<file path="src/rtl/seg_scan_driver.sv">
// seg_scan_driver: double-buffered, time-multiplexed N-digit hex seven-segment driver; define SEG_LZ_BLANK_EN for leading-zero blanking
module seg_scan_driver #(
  parameter int DIGITS = 6,
  parameter int PRESCALE = 50000,
  parameter int DEADTIME = 16,
  parameter int SEG_ACTIVE_LOW = 1,
  parameter int DIG_ACTIVE_LOW = 1
) (
  input  logic                  clk_clk,
  input  logic                  reset_reset_n,
  input  logic [4*DIGITS-1:0]   value_in,
  input  logic [DIGITS-1:0]     dp_in,
  input  logic                  load,
  input  logic                  enable,
  output logic [7:0]            seg_out,
  output logic [DIGITS-1:0]     dig_out,
  output logic                  frame_tick,
  output logic                  pending
);
  localparam int CW = PRESCALE > 1 ? $clog2(PRESCALE) : 1;
  localparam int IW = DIGITS > 1 ? $clog2(DIGITS) : 1;
  localparam logic [7:0] SEG_OFF = SEG_ACTIVE_LOW != 0 ? 8'hFF : 8'h00;
  localparam logic [DIGITS-1:0] DIG_OFF = DIG_ACTIVE_LOW != 0 ? {DIGITS{1'b1}} : {DIGITS{1'b0}};
  localparam logic [6:0] DEC [16] = '{7'h3F, 7'h06, 7'h5B, 7'h4F, 7'h66, 7'h6D, 7'h7D, 7'h07,
                                      7'h7F, 7'h6F, 7'h77, 7'h7C, 7'h39, 7'h5E, 7'h79, 7'h71};
  typedef enum logic [1:0] {IDLE, BLANK, ON} state_t;
  state_t state, state_n;
  logic [IW-1:0] idx, idx_n;
  logic [CW-1:0] slot_cnt, cnt_n;
  logic [DIGITS-1:0][3:0] disp_val, disp_val_n, pend_val, pend_val_n;
  logic [DIGITS-1:0] disp_dp, disp_dp_n, pend_dp, pend_dp_n, blank_n;
  logic pending_n, entry, direct;
  logic [7:0] seg_n;
  logic [DIGITS-1:0] dig_n;
`ifdef SEG_LZ_BLANK_EN
  logic zero_above;
  // blank every digit above the highest nonzero one of the display value being applied; digit 0 always shows
  always_comb begin
    blank_n = '0;
    zero_above = 1'b1;
    for (int i = DIGITS - 1; i > 0; i--) begin
      zero_above = zero_above && disp_val_n[i] == 4'd0;
      blank_n[i] = zero_above;
    end
  end
`else
  assign blank_n = '0;
`endif
  // scan sequencing, frame-start buffer swap and next output values
  always_comb begin
    state_n = !enable ? IDLE
            : state == IDLE ? BLANK
            : state == BLANK && slot_cnt == CW'(DEADTIME - 1) ? ON
            : state == ON && slot_cnt == CW'(PRESCALE - 1) ? BLANK
            : state;
    cnt_n = state_n == IDLE || (state_n == BLANK && state != BLANK) ? '0 : slot_cnt + 1'b1;
    idx_n = state == IDLE ? '0
          : state == ON && state_n == BLANK ? (idx == IW'(DIGITS - 1) ? '0 : idx + 1'b1)
          : idx;
    entry = state_n == BLANK && state != BLANK && idx_n == '0;
    direct = load && (state == IDLE || frame_tick || entry);
    disp_val_n = direct ? value_in : entry && pending ? pend_val : disp_val;
    disp_dp_n = direct ? dp_in : entry && pending ? pend_dp : disp_dp;
    pend_val_n = load && !direct ? value_in : pend_val;
    pend_dp_n = load && !direct ? dp_in : pend_dp;
    pending_n = entry ? 1'b0 : load && !direct ? 1'b1 : pending;
    seg_n = state_n == IDLE ? 8'h00 : {disp_dp_n[idx_n], blank_n[idx_n] ? 7'h00 : DEC[disp_val_n[idx_n]]};
    dig_n = state_n == ON ? DIGITS'(1) << idx_n : '0;
  end
  // state, buffers and registered pin outputs; reset darkens the pins without waiting for a clock
  always_ff @(posedge clk_clk or negedge reset_reset_n) begin
    if (!reset_reset_n) begin
      state <= IDLE;
      idx <= '0;
      slot_cnt <= '0;
      disp_val <= '0;
      disp_dp <= '0;
      pend_val <= '0;
      pend_dp <= '0;
      pending <= 1'b0;
      frame_tick <= 1'b0;
      seg_out <= SEG_OFF;
      dig_out <= DIG_OFF;
    end else begin
      state <= state_n;
      idx <= idx_n;
      slot_cnt <= cnt_n;
      disp_val <= disp_val_n;
      disp_dp <= disp_dp_n;
      pend_val <= pend_val_n;
      pend_dp <= pend_dp_n;
      pending <= pending_n;
      frame_tick <= entry;
      seg_out <= seg_n ^ SEG_OFF;
      dig_out <= dig_n ^ DIG_OFF;
    end
  end
endmodule

</file>
<file path="config.mk">
export PLATFORM = asap7
export DESIGN_NAME = seg_scan_driver
export DESIGN_NICKNAME = d
export VERILOG_FILES = /design/src/rtl/seg_scan_driver.sv
export SDC_FILE = /design/constraint.sdc
export NUM_CORES = 1
export LEC_CHECK = 0
export BUFFER_PORTS_ARGS = -buffer_cell BUFx3_ASAP7_75t_R
export CAP_MARGIN = 5
export CORE_UTILIZATION = 55
export CORNER = TC
export CTS_BUF_LIST = BUFx8_ASAP7_75t_R
export DETAILED_ROUTE_END_ITERATION = 10
export PLACE_DENSITY = 0.76
export SLEW_MARGIN = 20
export SYNTH_ARGS = -nofsm -noshare
export SYNTH_HDL_FRONTEND = slang
export SYNTH_SLANG_ARGS = --single-unit
</file>
<file path="constraint.sdc">
# times in ps, capacitances in fF
create_clock -name clk_clk -period 1033 [get_ports clk_clk]
set_input_delay 103.3 -clock clk_clk [delete_from_list [all_inputs] [get_ports clk_clk]]
set_output_delay 103.3 -clock clk_clk [all_outputs]
set_load 10 [all_outputs]
</file>
==> results of run 1 <==
cell families (layout without fill, tap and decap cells):
kind of cell             Yosys count  count (layout)  share of synthesized area [%]
adder cells (fa/ha/maj)            1               1                          0.166
buffers and inverters             84             117                           6.30
other                              1              97                         0.0554
XOR/XNOR                           4               4                          0.813
AO/OA/AOI/OAI                    151             151                           24.1
AND/OR/NAND/NOR                  189             189                           22.0
flip-flops                        97              97                           46.6
routing by layer:
layer	GRT usage, %	wire, um
M3	20.0	774
M6	0	0
M2	22.6	562
M7	0	0
M5	3.22	45
M4	2.45	162
sequential cells by signal (all words and copies together) (netlist names):
name	count
slot_cnt	16
disp_dp	6
disp_val	24
pend_dp	6
pend_val	24
state	2
pending	1
dig_out	6
seg_out	8
frame_tick	1
idx	3
final timing paths:
check,end,slack [ps]
max in group asynchronous,dig_out[2],785
hold / removal,disp_val[5],67
hold reg to reg,pend_val[11],70
setup / recovery,seg_out[3],376
min in group asynchronous,slot_cnt[15],77
setup reg to reg,seg_out[3],376
cells in the final DEF, fill, tap and decap left out, types with 17 or more instances in the layout:
cell type / count
INVx1: 50
TIEHIx1: 97
OA21x2: 21
AND4x1: 32
AND2x2: 28
NOR2x1: 31
AO221x1: 17
OAI21x1: 21
DFFASRHQNx1: 97
AND3x1: 24
NAND2x1: 36
AO21x1: 41
BUFx3: 52
power groups by stage:
stage | Combinational, mW | Clock [mW] | Sequential, mW
2_1_floorplan | 0.0633 | 0 | 0.116
3_3_place_gp | 0.0734 | 0 | 0.117
3_5_place_dp | 0.0745 | 0 | 0.117
4_1_cts | 0.0747 | 0.0738 | 0.115
5_1_grt | 0.0783 | 0.0776 | 0.116
6_report | 0.0751 | 0.0729 | 0.115
stage by stage:
step	hold WS, ps	instance area [um2]	instances
finish	67.2	89.7	744
global route	64.0	89.7	744
CTS	66.3	89.7	744
detailed placement	69.7	87.6	729
global placement	69.8	87.6	729
floorplan	67.8	83.1	623
worst min-delay path: stages:
cell and delay [ps]:
BUFx3 14, INVx1 10, OAI21x1 9
final cells by class:
| cell class | instances | share of cell area (%) |
|---|---|---|
| clock buffer | 11 | 2.15 |
| clock inverter | 4 | 0.260 |
| inverter | 50 | 2.52 |
| multi-input combinational | 345 | 41.4 |
| sequential | 97 | 41.0 |
| tap | 88 | 2.86 |
| tie | 97 | 4.73 |
| timing repair buffer | 52 | 5.07 |
==> impl_metrics.csv, run 1 <==
group,metric,value,unit
layout,fillers,746,
detailed_routing,drc,0,
critical_path,path_buf_inv,2,
global_routing,track_usage,9.87,%
synthesis,synth_top_area_cell,"DFFASRHQNx1",
clocking,clk_latency,55,ps
critical_path,critPathKind,"reg2reg",
synthesis,synth_area_leaders,"DFFASRHQNx1 47%, AO21x1 4.5%, AND4x1 4.1%",
clocking,htreeDepth,3,
floorplanning,core,142,um2
synthesis,async_flop_share,100,%
detailed_routing,routed-via-count,5490,
placed_design,dp_hpwl,1.06,mm
placed_design,place_ws,344,ps
detailed_routing,viasPerCell,7.38,
power,power,0.263,mW
sta,fin_crit,657,ps
synthesis,synth_cell_types,39,
global_routing,grt_max_degree,55,
floorplanning,io_pins,50,
synthesis,seq_area_frac_synth,46.6,%
global_routing,grt_overflow,0,
sta,fmax,1520,MHz
power,swShare,32.9,%
min_path,hold_path_class,"in2reg",
clocking,ctsHoldBuffers,0,
layout,fin_nets,686,
min_path,hp-start,"value_in[5]",
layout,multi_input_area,37.2,um2
critical_path,path_cells,"AND4x1 > AND4x2 > AOI211x1 > AOI221x1 > BUFx3 > INVx6 > OR3x2 > AO221x1 > AO221x1 > AO33x2 > OA211x2 > AO21x1 > AO221x1",
detailed_routing,wirelength,1.55,mm
power,leakage,57.8,nW
clocking,cts_tree,"built",
status,status,"finished clean",
sta,finalCritPeriodShare,63.6,%
critical_path,cpPeakStageDelay,95,ps
global_routing,grt_pass1_wl,2.45,mm
clocking,cts.sinks,97,
critical_path,cp.required,1082,ps
clocking,clk_pin_slew_worst_paths,18,ps
synthesis,synthTopCellsByCount,"97 x DFFASRHQNx1, 49 x INVx1, 41 x AO21x1",
critical_path,cpMaxStageDelayCell,"OR3x2",
layout,fin_util,63.3,%
floorplanning,dieArea,195,um2
layout,ff_latch_area,36.8,um2
placed_design,port_buffers,49,
clocking,clockBufferDepth,2,
power,clock_power_share,27.7,%
critical_path,critPathMaxFanout,37,
detailed_routing,wl_per_cell,2.08,um
synthesis,yosysWarnings,1,
sta,finClkSkew,3.62,ps
clocking,cts_made_buffers,9,
critical_path,r2r-start,"slot_cnt[7]",
layout,drive_above_1_share,24.1,%
critical_path,crit_path_start,"slot_cnt[7]",
sta,setup_viol,0,
power,p_switching,0.0868,mW
synthesis,synth_area_per_cell,0.150,um2
floorplanning,fp.dieW,14.0,um
layout,n_antenna_cell,0,
clocking,postCtsSetupBuffers,0,
critical_path,cp_top_family,"compound AO/OA/AOI/OAI gates",
sta,rsz0062_at_grt,"no",
power,p_int,0.177,mW
synthesis,ys.flop_type,"DFFASRHQNx1",
critical_path,crit_top_cell,"AO221x1",
synthesis,syn_inst,527,
floorplanning,die_h,14.0,um
layout,area_delta_synth_final,13.6,%
floorplanning,row_count,44,
synthesis,yosysMostFrequentCell,"DFFASRHQNx1",
sta,drv_slew,0,
sta,timing.slew.headroom,32.0,%
power,comb_power_share,28.5,%
detailed_routing,drt_first_pass_iters,4,
critical_path,path_depth,13,
clocking,cts-root-buf,"BUFx8",
job,maxCapViolCount,0,
synthesis,synth_area,79.0,um2
sta,setup_tns,0,ps
synthesis,synth-seq-cells,97,
global_routing,first_global_vias,5016,
sta,worst_slew_pin_slew,218,ps
sta,final_hold_viol_count,0,
synthesis,synth_top_area_share,46.6,%
critical_path,reg2regPathDepth,13,
critical_path,end_kind,"flip-flop",
critical_path,cp-start-kind,"flip-flop",
min_path,hold_depth,3,
detailed_routing,antenna_left,0,
critical_path,worst_ep_arrival_time,706,ps
detailed_routing,first_iter_violations,215,
power,p_per_area,2940,nW/um2
clocking,cts-resized-gates,0,
sta,setup_ws,376,ps
power,vdd_ir_drop_max,847,uV
placed_design,gp_congestion,0.605,
power,pwr-share-seq,43.8,%
floorplanning,start_util,55.7,%
(Power assumes the default switching activity.)
==> run 2, diff against run 1 <==
--- a/config.mk
+++ b/config.mk
@@ -5,13 +5,14 @@
 export SDC_FILE = /design/constraint.sdc
 export NUM_CORES = 1
 export LEC_CHECK = 0
+export ABC_AREA = 1
 export BUFFER_PORTS_ARGS = -buffer_cell BUFx3_ASAP7_75t_R
 export CAP_MARGIN = 5
 export CORE_UTILIZATION = 55
 export CORNER = TC
 export CTS_BUF_LIST = BUFx8_ASAP7_75t_R
 export DETAILED_ROUTE_END_ITERATION = 10
-export PLACE_DENSITY = 0.76
+export PLACE_DENSITY = 0.79
 export SLEW_MARGIN = 20
 export SYNTH_ARGS = -nofsm -noshare
 export SYNTH_HDL_FRONTEND = slang
==> constraint.sdc (replaced) <==
# times in ps, capacitances in fF
create_clock -name clk_clk -period 540 [get_ports clk_clk]
set_input_delay 54 -clock clk_clk [delete_from_list [all_inputs] [get_ports clk_clk]]
set_output_delay 54 -clock clk_clk [all_outputs]
set_load 10 [all_outputs]
==> run 2 against run 1 <==
Total power grew 97%. Utilization grew 6.0 points. The run now ends with setup timing unresolved. Register-to-register slack lost 380 ps. Clock power grew 98%. Clock skew grew 0.54 ps. Sequential share of layout area shrank 5.7 points.
==> impl_metrics.csv, run 2 <==
group,metric,value,unit
status,status,"finished, violations left",
status,violations,"setup timing",
critical_path,cp-start-kind,"flip-flop",
floorplanning,row_count,45,
power,vdd_ir_drop_max,2000,uV
detailed_routing,first_iter_violations,135,
synthesis,syn_inst,627,
sta,final_hold_viol_count,0,
sta,setup_ws,-6.41,ps
sta,rsz0062_at_grt,"yes",
sta,fmax,1830,MHz
synthesis,synth_cell_types,28,
placed_design,dpl_cell_area,100,um2
layout,final_cell_mix,"111 x BUFx3, 97 x DFFASRHQNx1, 97 x TIEHIx1",
synthesis,synth_area,84.9,um2
clocking,htreeDepth,3,
global_routing,grt_overflow,0,
layout,ff_latch_area,36.8,um2
placed_design,dp_hpwl,1.23,mm
critical_path,end_kind,"flip-flop",
layout,fin_area,104,um2
sta,setup_viol,5,
synthesis,synth_top_area_share,43.3,%
placed_design,gp_congestion,0.581,
layout,largestRegisters,"disp_val (24), pend_val (24), slot_cnt (16)",
sta,finalCritPeriodShare,101,%
floorplanning,start_util,56.5,%
synthesis,synthTopCellsByCount,"97 x DFFASRHQNx1, 86 x NOR2x1, 84 x INVx1",
clocking,clk_latency,56,ps
layout,fillers,771,
layout,fin_util,69.3,%
critical_path,worst_ep_arrival_time,583,ps
clocking,cts_tree,"built",
detailed_routing,wl_m4,168,um
clocking,cts.sinks,97,
synthesis,yosysWarnings,1,
detailed_routing,viasPerCell,6.33,
power,leakage,76.6,nW
sta,timing.slew.headroom,34.0,%
floorplanning,dieArea,208,um2
detailed_routing,drc,0,
sta,finClkSkew,4.16,ps
synthesis,synth-seq-cells,97,
layout,n_antenna_cell,0,
clocking,cts_made_buffers,9,
placed_design,port_buffers,49,
synthesis,synth_area_leaders,"DFFASRHQNx1 43%, NOR2x1 8.9%, NAND2x1 8.2%",
critical_path,cp.required,577,ps
global_routing,track_usage,9.84,%
layout,fin_nets,869,
detailed_routing,routed-via-count,5891,
global_routing,grt_pass1_wl,2.66,mm
sta,drv_slew,0,
floorplanning,fp.dieW,14.4,um
synthesis,synth_area_per_cell,0.135,um2
synthesis,seq_area_frac_synth,43.3,%
detailed_routing,drt_first_pass_iters,4,
layout,final_common_cell,"BUFx3",
detailed_routing,wirelength,1.60,mm
layout,area_delta_synth_final,22.7,%
min_path,hold_path_class,"in2async",
detailed_routing,wl_per_cell,1.72,um
detailed_routing,wl_m2,569,um
sta,worst_slew_pin_slew,211,ps
clocking,clockBufferDepth,2,
synthesis,ys.flop_type,"DFFASRHQNx1",
clocking,cts-root-buf,"BUFx8",
sta,setup_tns,-21.6,ps
clocking,clk_pin_slew_worst_paths,19,ps
layout,final_cells,930,
placed_design,dp_cells,902,
synthesis,synth_top_area_cell,"DFFASRHQNx1",
synthesis,yosysMostFrequentCell,"DFFASRHQNx1",
floorplanning,core,150,um2
job,maxCapViolCount,0,
detailed_routing,antenna_left,0,
layout,drive_above_1_share,23.2,%
global_routing,first_global_vias,5564,
detailed_routing,route.top_layer_used,"M5",
sta,fin_crit,546,ps
layout,multi_input_area,42.6,um2
synthesis,async_flop_share,100,%
power,p_per_area,4990,nW/um2
power,power,0.520,mW
critical_path,critPathKind,"reg2reg",
critical_path,critPathMaxFanout,7,
detailed_routing,wl_m3,821,um
floorplanning,die_h,14.4,um
floorplanning,io_pins,50,
global_routing,grt_max_degree,66,
[run 2: cell count changes after synthesis, moves of 15 or more]
cell and change:
NOR2x1 +55, AOI21x1 +44, NAND2x1 +44, INVx1 +35, OAI21x1 +35, AND4x1 -31, AO221x1 -17, BUFx2 -15
[run 2: critical path, stage by stage, from the launching register on]
cell	delay (ps)
DFFASRHQNx1	77
INVx2	17
NOR2x1	14
NAND2x1	17
NOR2x1	16
NAND2x1	16
OAI21x1	19
NAND3x2	31
NAND2x1	15
NAND2x1	19
OAI21x1	21
AOI21x1	27
NOR2x2	27
BUFx6f	28
NAND2x2	11
OAI21x1	14
OAI21x1	15
NOR2x1	19
INVx1	16
OAI21x1	32
OAI21x1	37
AOI21x1	18
OAI21x1	14
[run 2: path summary, 6_finish.rpt]
path | depth (start not counted) | end | startpoint | slack [ps]
max in group asynchronous | 2 | pend_val[1] | reset_reset_n | 379
max | 22 | seg_out[5] | slot_cnt[7] | -6
min in group clk_clk | 2 | pend_val[16] | value_in[16] | 18
min | 1 | slot_cnt[0] | reset_reset_n | 13
min reg2reg | 2 | pend_val[10] | pend_val[10] | 71
max reg2reg | 22 | seg_out[5] | slot_cnt[7] | -6
[run 2: layout make-up]
| class | instances | share of cell area (%) |
|---|---|---|
| Clock inverter | 5 | 0.336 |
| Inverter | 86 | 3.67 |
| Clock buffer | 11 | 1.85 |
| Multi-Input combinational cell | 419 | 40.9 |
| Timing Repair Buffer | 125 | 11.3 |
| Tap cell | 90 | 2.52 |
| Tie cell | 97 | 4.08 |
| Sequential cell | 97 | 35.3 |
[run 2: layer usage]
metal	vias up	track usage [%]
M1	2323	-
M5	0	2.65
M2	3226	22.9
M3	308	20.3
M6	0	0
M4	34	2.10
M7	-	0
[run 2: per-stage QoR]
step | setup WS (ps) | hold WS, ps
3_5_place_dp | -12.9 | 70.9
4_1_cts | -3.20 | 12.8
6_report | -6.41 | 12.8
2_1_floorplan | -49.9 | 27.3
3_3_place_gp | -0.0110 | 70.0
5_1_grt | -28.5 | 12.7
[run 2: timing repair]
action,CTS,global route
endpoints found under the setup margin,7,7
resized for setup,6,1
endpoints found under the hold margin,0,0
hold buffers,0,0
pin swaps,11,6
setup buffers,6,4
gates cloned,2,0
[run 2: where the power goes]
part / leakage (nW) / internal (mW) / switching (mW)
registers: 16.6 / 0.199 / 0.0167
clock network: 2.98 / 0.0724 / 0.0718
logic: 57.0 / 0.0646 / 0.0950
total: 76.6 / 0.336 / 0.184
[run 2: cells by family after synthesis]
kind of cell / synth area share, %
other: 0.0515
AND/OR/NAND/NOR: 26.9
buffers and inverters: 6.78
AO/OA/AOI/OAI: 22.2
XOR/XNOR: 0.756
flip-flops: 43.3
